[src/rtl/ifu_if.sv]
// Instruction bus between the fetch unit (master) and instruction memory (slave).
// Grant/valid protocol: responses return in request order.
interface ifu_if #(
  parameter int unsigned ADDR_WIDTH = 32,
  parameter int unsigned DATA_WIDTH = 32
) ();
  logic                  req;
  logic [ADDR_WIDTH-1:0] addr;
  logic                  gnt;
  logic                  rvalid;
  logic [DATA_WIDTH-1:0] rdata;

  modport master (output req, addr, input gnt, rvalid, rdata);
  modport slave  (input req, addr, output gnt, rvalid, rdata);
endinterface

[src/rtl/ifu.sv]
// Instruction fetch unit: PC, in-order fetch over the grant/valid bus, 2-entry instruction
// FIFO toward if_id, with stall handling and redirect-driven discard of wrong-path responses.
module ifu #(
  parameter int unsigned           ADDR_WIDTH = 32,
  parameter int unsigned           DATA_WIDTH = 32,
  parameter logic [ADDR_WIDTH-1:0] RESET_ADDR = '0
) (
  input  logic                  clk_i,
  input  logic                  rst_i,
  input  logic                  stall_i,
  input  logic                  jump_flag_i,
  input  logic [ADDR_WIDTH-1:0] jump_addr_i,
  ifu_if.master                 ibus,
  output logic                  inst_valid_o,
  output logic [DATA_WIDTH-1:0] inst_o,
  output logic [ADDR_WIDTH-1:0] inst_addr_o
);
  localparam logic [DATA_WIDTH-1:0] Nop = DATA_WIDTH'(32'h0000_0013);

  typedef enum logic [0:0] {StRun, StDrain} state_e;

  state_e                state_q, state_d;
  logic [ADDR_WIDTH-1:0] pc_q, pc_d;
  logic [1:0]            cnt_q, cnt_d;
  logic [1:0]            live_q, live_d;
  logic [1:0]            drop_q, drop_d;
  logic [ADDR_WIDTH-1:0] fa_q [2];
  logic [ADDR_WIDTH-1:0] fa_d [2];
  logic [DATA_WIDTH-1:0] fi_q [2];
  logic [DATA_WIDTH-1:0] fi_d [2];
  logic [ADDR_WIDTH-1:0] aq_q [2];
  logic [ADDR_WIDTH-1:0] aq_d [2];

  logic       gnt, pop, rsp_live, rsp_drop, rsp_any;
  logic       fifo_wr, aq_wr;
  logic [2:0] credit;

  always_comb begin
    inst_valid_o = !rst_i && !jump_flag_i && (cnt_q != 2'd0);
    inst_o       = inst_valid_o ? fi_q[0] : Nop;
    inst_addr_o  = inst_valid_o ? fa_q[0] : '0;
    pop          = inst_valid_o && !stall_i;
    // Outstanding plus buffered words may never exceed the FIFO depth.
    credit       = 3'(live_q) + 3'(drop_q) + 3'(cnt_q) - 3'(pop);
    ibus.req     = !rst_i && !jump_flag_i && (credit < 3'd2);
    ibus.addr    = pc_q;
    gnt          = ibus.req && ibus.gnt;
    rsp_drop     = ibus.rvalid && (state_q == StDrain);
    rsp_live     = ibus.rvalid && (state_q == StRun) && (live_q != 2'd0);
    rsp_any      = rsp_drop || rsp_live;
    fifo_wr      = (cnt_q == 2'd1) && !pop;
    aq_wr        = (live_q == 2'd1) && !rsp_live;
  end

  always_comb begin
    pc_d   = pc_q;
    cnt_d  = cnt_q;
    live_d = live_q;
    drop_d = drop_q;
    fa_d   = fa_q;
    fi_d   = fi_q;
    aq_d   = aq_q;
    if (jump_flag_i) begin
      pc_d   = jump_addr_i & ~ADDR_WIDTH'(3);
      cnt_d  = '0;
      live_d = '0;
      // Everything still in flight becomes wrong-path.
      drop_d = drop_q + live_q + 2'(gnt) - 2'(rsp_any);
    end else begin
      if (gnt) pc_d = pc_q + ADDR_WIDTH'(4);
      if (rsp_live) aq_d[0] = aq_q[1];
      if (gnt) aq_d[aq_wr] = pc_q;
      live_d = live_q + 2'(gnt) - 2'(rsp_live);
      if (rsp_drop) drop_d = drop_q - 2'd1;
      if (pop) begin
        fa_d[0] = fa_q[1];
        fi_d[0] = fi_q[1];
      end
      if (rsp_live) begin
        fa_d[fifo_wr] = aq_q[0];
        fi_d[fifo_wr] = ibus.rdata;
      end
      cnt_d = cnt_q + 2'(rsp_live) - 2'(pop);
    end
  end

  always_comb begin
    state_d = state_q;
    unique case (state_q)
      StRun:   if (jump_flag_i && (drop_d != 2'd0)) state_d = StDrain;
      StDrain: if (drop_d == 2'd0) state_d = StRun;
      default: state_d = StRun;
    endcase
  end

  always_ff @(posedge clk_i) begin
    if (rst_i) begin
      state_q <= StRun;
      pc_q    <= RESET_ADDR;
      cnt_q   <= '0;
      live_q  <= '0;
      drop_q  <= '0;
      for (int i = 0; i < 2; i++) begin
        fa_q[i] <= '0;
        fi_q[i] <= '0;
        aq_q[i] <= '0;
      end
    end else begin
      state_q <= state_d;
      pc_q    <= pc_d;
      cnt_q   <= cnt_d;
      live_q  <= live_d;
      drop_q  <= drop_d;
      fa_q    <= fa_d;
      fi_q    <= fi_d;
      aq_q    <= aq_d;
    end
  end
endmodule

[src/flat_wrapper.sv]
// flat-port wrapper written by rule: the top's interface ports become plain ports
module ifu_flat 
#(
  parameter int unsigned           ADDR_WIDTH = 32,
  parameter int unsigned           DATA_WIDTH = 32,
  parameter logic [ADDR_WIDTH-1:0] RESET_ADDR = '0
)
  (clk_i, rst_i, stall_i, jump_flag_i, jump_addr_i, inst_valid_o, inst_o, inst_addr_o, ibus_req, ibus_addr, ibus_gnt, ibus_rvalid, ibus_rdata);
  ifu_if #(.ADDR_WIDTH(ADDR_WIDTH), .DATA_WIDTH(DATA_WIDTH)) ibus_i ();
  input  logic clk_i;
  input  logic rst_i;
  input  logic stall_i;
  input  logic jump_flag_i;
  input  logic [ADDR_WIDTH-1:0] jump_addr_i;
  output logic inst_valid_o;
  output logic [DATA_WIDTH-1:0] inst_o;
  output logic [ADDR_WIDTH-1:0] inst_addr_o;
  output wire logic [$bits(ibus_i.req)-1:0] ibus_req;
  output wire logic [$bits(ibus_i.addr)-1:0] ibus_addr;
  input wire logic [$bits(ibus_i.gnt)-1:0] ibus_gnt;
  input wire logic [$bits(ibus_i.rvalid)-1:0] ibus_rvalid;
  input wire logic [$bits(ibus_i.rdata)-1:0] ibus_rdata;
  assign ibus_req = ibus_i.req;
  assign ibus_addr = ibus_i.addr;
  assign ibus_i.gnt = ibus_gnt;
  assign ibus_i.rvalid = ibus_rvalid;
  assign ibus_i.rdata = ibus_rdata;
  ifu #(.ADDR_WIDTH(ADDR_WIDTH), .DATA_WIDTH(DATA_WIDTH), .RESET_ADDR(RESET_ADDR)) u_core (.clk_i(clk_i), .rst_i(rst_i), .stall_i(stall_i), .jump_flag_i(jump_flag_i), .jump_addr_i(jump_addr_i), .ibus(ibus_i), .inst_valid_o(inst_valid_o), .inst_o(inst_o), .inst_addr_o(inst_addr_o));
endmodule
[config.mk]
export PLATFORM = asap7
export DESIGN_NAME = ifu_flat
export DESIGN_NICKNAME = d
export VERILOG_FILES = /design/src/rtl/ifu_if.sv /design/src/rtl/ifu.sv /design/src/flat_wrapper.sv
export SDC_FILE = /design/constraint.sdc
export NUM_CORES = 1
export LEC_CHECK = 0
export BUFFER_PORTS_ARGS = -buffer_cell BUFx2_ASAP7_75t_R
export CAP_MARGIN = 0
export CELL_PAD_IN_SITES_DETAIL_PLACEMENT = 0
export CELL_PAD_IN_SITES_GLOBAL_PLACEMENT = 1
export CORE_UTILIZATION = 42
export CORNER = TC
export DETAILED_ROUTE_END_ITERATION = 7
export GPL_TIMING_DRIVEN = 0
export HOLD_SLACK_MARGIN = 6.0
export PLACE_DENSITY = 0.88
export SYNTH_ARGS = -nofsm -noshare
export SYNTH_HDL_FRONTEND = slang
export SYNTH_SLANG_ARGS = --single-unit
[constraint.sdc]
# times in ps, capacitances in fF
create_clock -name clk_i -period 605 [get_ports clk_i]
set_clock_uncertainty 20 [all_clocks]
set_input_delay 90.75 -clock clk_i [delete_from_list [all_inputs] [get_ports clk_i]]
set_output_delay 90.75 -clock clk_i [all_outputs]
set_load 5 [all_outputs]
==> key figures, run 1 <==
Yosys
  – Yosys Warn Count: 1
  – Syn Inst Count: 1254
  – Largest cells by area after synthesis: DFFHQNx1 40%, AOI221x1 11%, OA211x2 7.6%, AO21x1 5.5%, BUFx2 4.9%
  – Async S/R FF share, synth: 0%
  – Top cells by count, synth: 229 x DFFHQNx1, 114 x BUFx2, 112 x INVx1
  – Count leader, synth: DFFHQNx1
  – Post-synth top area share: 39.51%
  – Sequential share of the synthesized area: 39.51%
  – Syn avg cell area: between 0.1 and 0.15 um2
  – Synth cell types: 39
  – Ys flop type: DFFHQNx1
  – Post-Synthesis Cell Area: about 170 um2
  – Seq cells post-synth: approximately 230
  – Area leader, netlist: DFFHQNx1

Hold path
  – Hold path start: jump_addr_i[7]
  – Hold Crit Depth: 3
  – Worst Hold Endpoint: u_core.ibus.addr[7]$_SDFFE_PP0P_
  – Hold Crit Class: primary input to flop

Global routing
  – M2 GRT Util: about a quarter
  – M3 Usage GRT: approximately a fifth
  – Largest net degree at the start of global routing: 14
  – Vias in the first global route: 11650
  – Total track usage: roughly a tenth
  – First-pass GRT wire length: roughly 6400 um
  – M4 Use GR: under 10%
  – Grt total ovfl: 0
  – GRT busiest layer: M2

Routing
  – Avg WL per Cell: about 2.6 um
  – DRC: 0
  – 1st-iter DRT viols: ~350
  – Pre-antenna DRT Iters: 5
  – Vias/cell: around 7.9
  – WL final: ~4300 um
  – DRT antenna net count: 0
  – Total number of vias: ~13000

Floorplanning
  – Die footprint: about 490 um2
  – Initial Utilization: between 40% and 50%
  – Row cnt: 74
  – IO Count: ~170
  – Die height: between 20 and 25 um
  – Core Box Area: between 400 and 500 um2
  – Die X-Extent: ~22 um

CTS
  – TritonCTS clock tree: done
  – Worst-case clock buffer depth: 3
  – Clock-pin slew on the worst setup and hold paths: 17 ps
  – Clock latency at the later pin of the worst-skew pair: about 100 ps
  – TritonCTS buffer count: 28
  – H-tree depth: 1
  – CTS sink count: 229
  – Root Buffer: BUFx4

Critical path
  – Crit-path cells: NAND2x2 -> AND2x4 -> BUFx6f -> NAND2x2 -> FAx1 -> XNOR2x2 -> OR3x2 -> AO21x1 -> BUFx6f -> INVx6 -> BUFx12f -> FAx1 -> XNOR2x2 -> XNOR2x2 -> AO21x1 -> XNOR2x2 -> AND2x2 -> OA22x2
  – Crit path arrival time: between 600 and 700 ps
  – Critical R2R Launch: u_core.cnt_q[0]$_SDFF_PP0_
  – CP Launch Type: flop
  – CP Class: flop to flop
  – R2r setup slk: around 14 ps
  – Most used cell along the critical path: XNOR2x2
  – Worst EP required: 671 ps
  – FF-to-FF End: u_core.state_q$_SDFF_PP0_
  – Reg2Reg Depth: 18
  – Critical path's largest stage delay: ~70 ps
  – Worst Setup End Kind: flop
  – CP max-delay cell: DFFHQNx2
  – Critical path peak fanout: 10

Timing
  – WHS: ~9.7 ps
  – Max Clock Freq: 1.693 GHz
  – Final worst slack: approximately 14 ps
  – Max-slew headroom: 69.01%
  – Max-slew violation count: 0
  – Tmin final: slightly below 600 ps
  – RSZ-0062 raised after global routing: false
  – # setup viols final: 0
  – Final number of hold-violating endpoints: 0
  – Tightest Pin Transition: roughly 99 ps
  – Final Cycle Share: between 90% and 100%

Power
  – Worst vdd ir: about 1600 uV
  – Final Power: around 0.0010 W
  – Leak Pwr: 184.8 nW
  – P per Cell Area: between 5000 and 6000 nW/um2

Cells and area
  – Share of cells above drive strength 1: roughly 37%
  – Post-Route Utilization: about 49%
  – Growth of design area from synthesis to finish: 16.33%
  – NumNets Final: ~1600
  – Number of antenna repair diodes: 0

Status
  – Status: finished, final reports clean

Place
  – Post-Place Worst Slack: -81.10 ps
  – Hpwl dp: roughly 3300 um
  – PortBufs: ~160
  – Gpl congestion: 0.5971

Run
  – Max-cap violations: 0
==> area by class of cell <==
class	instances	area, um2
plain buffers	125	9.783
clock buffers	45	6.911
clock inverters	1	0.07290
fillers	1973	203.7
inverters	113	5.016
multi-input cells	786	88.28
flip-flops and latches	229	66.79
well taps	148	4.316
tie cells	2	0.08748
repair buffers	209	15.35
==> per-layer routing <==
layer / routed length [um] / share of wire, % / up-vias
M5: 135 / 3.1 / 0
M7: 0 / 0 / -
M4: 494 / 11 / 136
M6: 0 / 0 / 0
M1: - / - / 4978
M3: 1952 / 45 / 941
M2: 1721 / 40 / 7031
==> flip-flops by register name, indices dropped and copies added, names as in the netlist <==
signal,flops
u_core.ibus.addr,30
u_core.fa_q,64
u_core.live_q,2
u_core.aq_q,64
u_core.cnt_q,2
u_core.drop_q,2
u_core.state_q,1
u_core.fi_q,64
==> through the flow <==
step / setup TNS (ps) / instances / instance area, um2
after floorplan: -10.63 / 1255 / 169.7
after global placement: -142.9 / 1565 / 185.8
after detailed placement: -141.3 / 1565 / 185.8
after CTS: 0 / 1650 / 195.9
after global routing: 0 / 1658 / 196.6
final: 0 / 1658 / 196.6
==> how the worst max path moves through the flow <==
stage / cells after the start / start / slack [ps] / to
detailed placement: 18 / rst_i / -81 / u_core.state_q$_SDFF_PP0_
CTS: 18 / u_core.cnt_q[0]$_SDFF_PP0_ / 1 / u_core.state_q$_SDFF_PP0_
floorplan: 18 / jump_flag_i / -11 / u_core.state_q$_SDFF_PP0_
global placement: 18 / rst_i / -82 / u_core.state_q$_SDFF_PP0_
global route: 18 / u_core.cnt_q[0]$_SDFF_PP0_ / 4 / u_core.state_q$_SDFF_PP0_
finish: 18 / u_core.cnt_q[0]$_SDFF_PP0_ / 14 / u_core.state_q$_SDFF_PP0_
==> worst max-delay path: cells and delay by family, from the launching register on <==
| family | cells | cell delay [ps] |
|---|---|---|
| adders and majority gates | 2 | 45 |
| xor gates and xnor gates | 4 | 148 |
| buffers and inverters | 4 | 78 |
| AOI/OAI and AO/OA | 3 | 74 |
| DFF | 1 | 71 |
| and+or+nand+nor | 5 | 135 |
==> placed cells by master, fill, tap and decap left out, drive strengths merged <==
cell	count
NOR2	78
OR5	4
AOI221	94
OAI22	1
NAND3	5
OR4	16
OR3	60
AOI21	5
AND5	2
NOR3	1
AO21	107
DFFHQN	229
AO211	1
OAI21	31
INV	114
NAND2	87
OA33	1
AOI211	1
OA211	110
XNOR2	12
BUF	379
OR2	12
AO22	1
AO221	4
AND4	8
FA	2
OA21	20
OA22	1
AOI22	1
TIELO	2
AND2	17
AND3	84
AO32	20
==> what timing repair did <==
action | CTS | global route
hold buffers | 37 | 2
hold endpoints to repair | 37 | 2
setup buffers | 2 | 6
gates resized for setup | 3 | 1
pin swaps | 1 | 2
endpoints found under the setup margin | 3 | 2
==> cells by family after synthesis <==
logic type,Yosys count,share of synthesized area [%]
AOI/OAI and AO/OA,398,30.56
xor gates and xnor gates,12,1.139
adders and majority gates,2,0.2415
buffers and inverters,238,8.523
DFF,229,39.51
other,1,0.02588
and+or+nand+nor,374,20.00
==> power breakdown <==
part           internal, W  total [W]  switching (W)  leakage, nW
combinational    0.0000586   0.000147      0.0000886          125
clock             0.000214   0.000372       0.000158         9.30
sequential        0.000474   0.000493      0.0000185         50.5
total             0.000747    0.00101       0.000265          185
Power figures use the tool's default switching activity.
==> run 2: changes to the inputs <==
CORE_ASPECT_RATIO = 1.2   (was default)
SLEW_MARGIN = 20   (was default)
==> key figures, run 2 (synthesis gave the netlist of run 1 again) <==
Global routing
  – Grt total ovfl: 0
  – Total track usage: between 10 and 15%
  – Largest net degree at the start of global routing: 24
  – First-pass GRT wire length: 6296 um
  – Vias in the first global route: 11410

Routing
  – DRT antenna net count: 0
  – Vias/cell: 7.879
  – DRC: 0
  – WL final: around 4200 um
  – Avg WL per Cell: 2.610 um
  – Total number of vias: 12680
  – 1st-iter DRT viols: ~270
  – Pre-antenna DRT Iters: 4

Timing
  – Setup TNS Final: 0 ps
  – RSZ-0062 raised after global routing: false
  – Max Clock Freq: around 1.7 GHz
  – Final Cycle Share: roughly 96%
  – # setup viols final: 0
  – Final number of hold-violating endpoints: 0
  – Final worst slack: roughly 22 ps
  – Tmin final: 583.5 ps
  – Max-slew headroom: about two thirds
  – Max-slew violation count: 0
  – Tightest Pin Transition: 102.1 ps

Cells and area
  – Area occupied by multi-input gates: around 88 um2
  – Growth of design area from synthesis to finish: 13.81%
  – NumNets Final: ~1500
  – Most frequent cells in the layout: 279 x BUFx2, 228 x DFFHQNx1, 112 x INVx1
  – Share of cells above drive strength 1: approximately 34%
  – Finished Layout Cells: around 1600
  – Register area: 66.79 um2
  – Leading registers by flop count: u_core.aq_q x64, u_core.fa_q x64, u_core.fi_q x64
  – Number of antenna repair diodes: 0
  – Fill count: between 2000 and 2500
  – Final Instance Area: 192.4 um2
  – Most common cell after layout, fill and taps aside: BUFx2

Power
  – Psw: between 0.0002 and 0.0003 W
  – Clk pwr share: around a third
  – Leak Pwr: around 180 nW
  – P per Cell Area: 5020 nW/um2
  – Sw frac: approximately 27%
  – Sequential share of power: approximately 51%
  – Worst vdd ir: ~2000 uV
  – P_int: 0.0007034 W
  – Comb pwr share: 14.6%

Place
  – PortBufs: 162
  – Placed cells: approximately 1600
  – Post-Place Worst Slack: -76.21 ps
  – Hpwl dp: between 3000 and 4000 um
  – DP Area: 186.2 um2
  – Gpl congestion: slightly below 0.6

Floorplanning
  – Core Box Area: about 400 um2
  – Die X-Extent: around 20 um
  – Initial Utilization: roughly 42%
  – Die height: 23.97 um
  – Row cnt: 81
  – Die footprint: slightly below 500 um2
  – IO Count: 168

Critical path
  – Worst EP required: around 660 ps
  – CP Class: flop to flop
  – FF-to-FF End: u_core.state_q$_SDFF_PP0_
  – Critical R2R Launch: u_core.cnt_q[0]$_SDFF_PP0_
  – R2r setup slk: 22 ps
  – CP bufs+invs: 4
  – CP Launch Type: flop
  – Crit-path cells: NAND2x2 -> AND2x4 -> BUFx6f -> NAND2x2 -> FAx1 -> XNOR2x2 -> OR3x2 -> AO21x1 -> BUFx6f -> INVx6 -> BUFx12f -> FAx1 -> XNOR2x2 -> XNOR2x2 -> AO21x1 -> XNOR2x2 -> AND2x2 -> OA22x2
  – Critical path's largest stage delay: about 70 ps
  – Reg2Reg Depth: 18
  – Worst Setup End Kind: flop
  – Delay-heaviest family, CP: XOR/XNOR gates
  – CP max-delay cell: DFFHQNx2
  – Critical path peak fanout: 10
  – WP depth: 18
  – Crit path arrival time: ~640 ps
  – Most used cell along the critical path: XNOR2x2

CTS
  – TritonCTS clock tree: done
  – TritonCTS buffer count: 14
  – Clock latency at the later pin of the worst-skew pair: 84 ps
  – CTS sink count: 229
  – Worst-case clock buffer depth: 3
  – Root Buffer: BUFx8
  – Clock-pin slew on the worst setup and hold paths: between 15 and 20 ps
  – H-tree depth: 1

Hold path
  – Hold Crit Class: primary input to flop
  – Hold Crit Depth: 2
  – Worst Hold Endpoint: u_core.ibus.addr[28]$_SDFFE_PP0P_
  – Hold path start: jump_addr_i[28]

Status
  – Status: finished, final reports clean

Run
  – Max-cap violations: 0
run 2: changes by cell type in the layout (fill, tap and decap cells not counted):
| cell | delta |
|---|---|
| BUFx16f | +12 |
| BUFx2 | -44 |
| NAND3x2 | -1 |
| NAND2x1 | +1 |
| BUFx24 | -1 |
| BUFx3 | -3 |
| BUFx10 | -2 |
| BUFx8 | -23 |
| NAND2x2 | -1 |
| BUFx4 | -3 |
| CKINVDCx5p33 | +1 |
| NAND3x1 | +1 |
run 2: worst register-to-register path, stage by stage (launching register included):
cell and delay, ps:
DFFHQNx2 71, NAND2x2 27, AND2x4 28, BUFx6f 21, NAND2x2 11, FAx1 25
XNOR2x2 48, OR3x2 48, AO21x1 30, BUFx6f 23, INVx6 15, BUFx12f 21
FAx1 23, XNOR2x2 35, XNOR2x2 35, AO21x1 21, XNOR2x2 29, AND2x2 21
OA22x2 22
run 2: metal layers:
layer / up-vias / global-route usage (%) / routed length (um)
M1: 4862 / - / -
M2: 6929 / 24.29 / 1594
M3: 791 / 20.66 / 2046
M4: 95 / 1.884 / 450
M5: 0 / 1.898 / 108
M6: 0 / 0 / 0
M7: - / 0 / 0
run 2: worst max path at each step:
| stage | from | endpoint | slack, ps |
|---|---|---|---|
| detailed placement | rst_i | u_core.state_q$_SDFF_PP0_ | -76 |
| global route | u_core.cnt_q[1]$_SDFF_PP0_ | u_core.state_q$_SDFF_PP0_ | 8 |
| CTS | u_core.cnt_q[0]$_SDFF_PP0_ | u_core.state_q$_SDFF_PP0_ | 5 |
| global placement | rst_i | u_core.state_q$_SDFF_PP0_ | -71 |
| floorplan | jump_flag_i | u_core.state_q$_SDFF_PP0_ | -11 |
| finish | u_core.cnt_q[0]$_SDFF_PP0_ | u_core.state_q$_SDFF_PP0_ | 22 |
run 2: area by class of cell:
class                      count  share of cell area (%)
timing repair buffer         168                   6.405
buffer                       125                   5.086
inverter                     113                   2.607
tie                            2                 0.04548
sequential                   229                   34.72
clock inverter                 2                  0.2047
clock buffer                  22                   2.676
multi-input combinational    786                   45.80
tap                          162                   2.456
run 2: through the flow:
| step | hold slack, ps | util [%] | power [W] |
|---|---|---|---|
| after floorplan | 31.66 | - | 0.0006077 |
| after global placement | 33.25 | 46.65 | 0.0006431 |
| after detailed placement | 33.28 | 46.65 | 0.0006442 |
| after CTS | 6.870 | 48.09 | 0.0009662 |
| after global routing | 12.62 | 48.19 | 0.0009848 |
| final | 15.88 | 48.19 | 0.0009655 |
run 2: repair_timing:
action                     in CTS  in global routing
hold buffers                    0                  1
pin swaps                       1                  0
setup buffers                   2                  3
gates resized for setup         0                  2
setup endpoints to repair       3                  2
hold endpoints to repair        0                  1
gates cloned                    0                  0
run 2: power groups by stage:
stage,logic [W],clock network [W],registers (W)
floorplan,0.000106,0,0.000502
CTS,0.000139,0.000335,0.000492
global route,0.000146,0.000347,0.000491
global placement,0.000137,0,0.000506
finish,0.000141,0.000334,0.000491
detailed placement,0.000138,0,0.000506
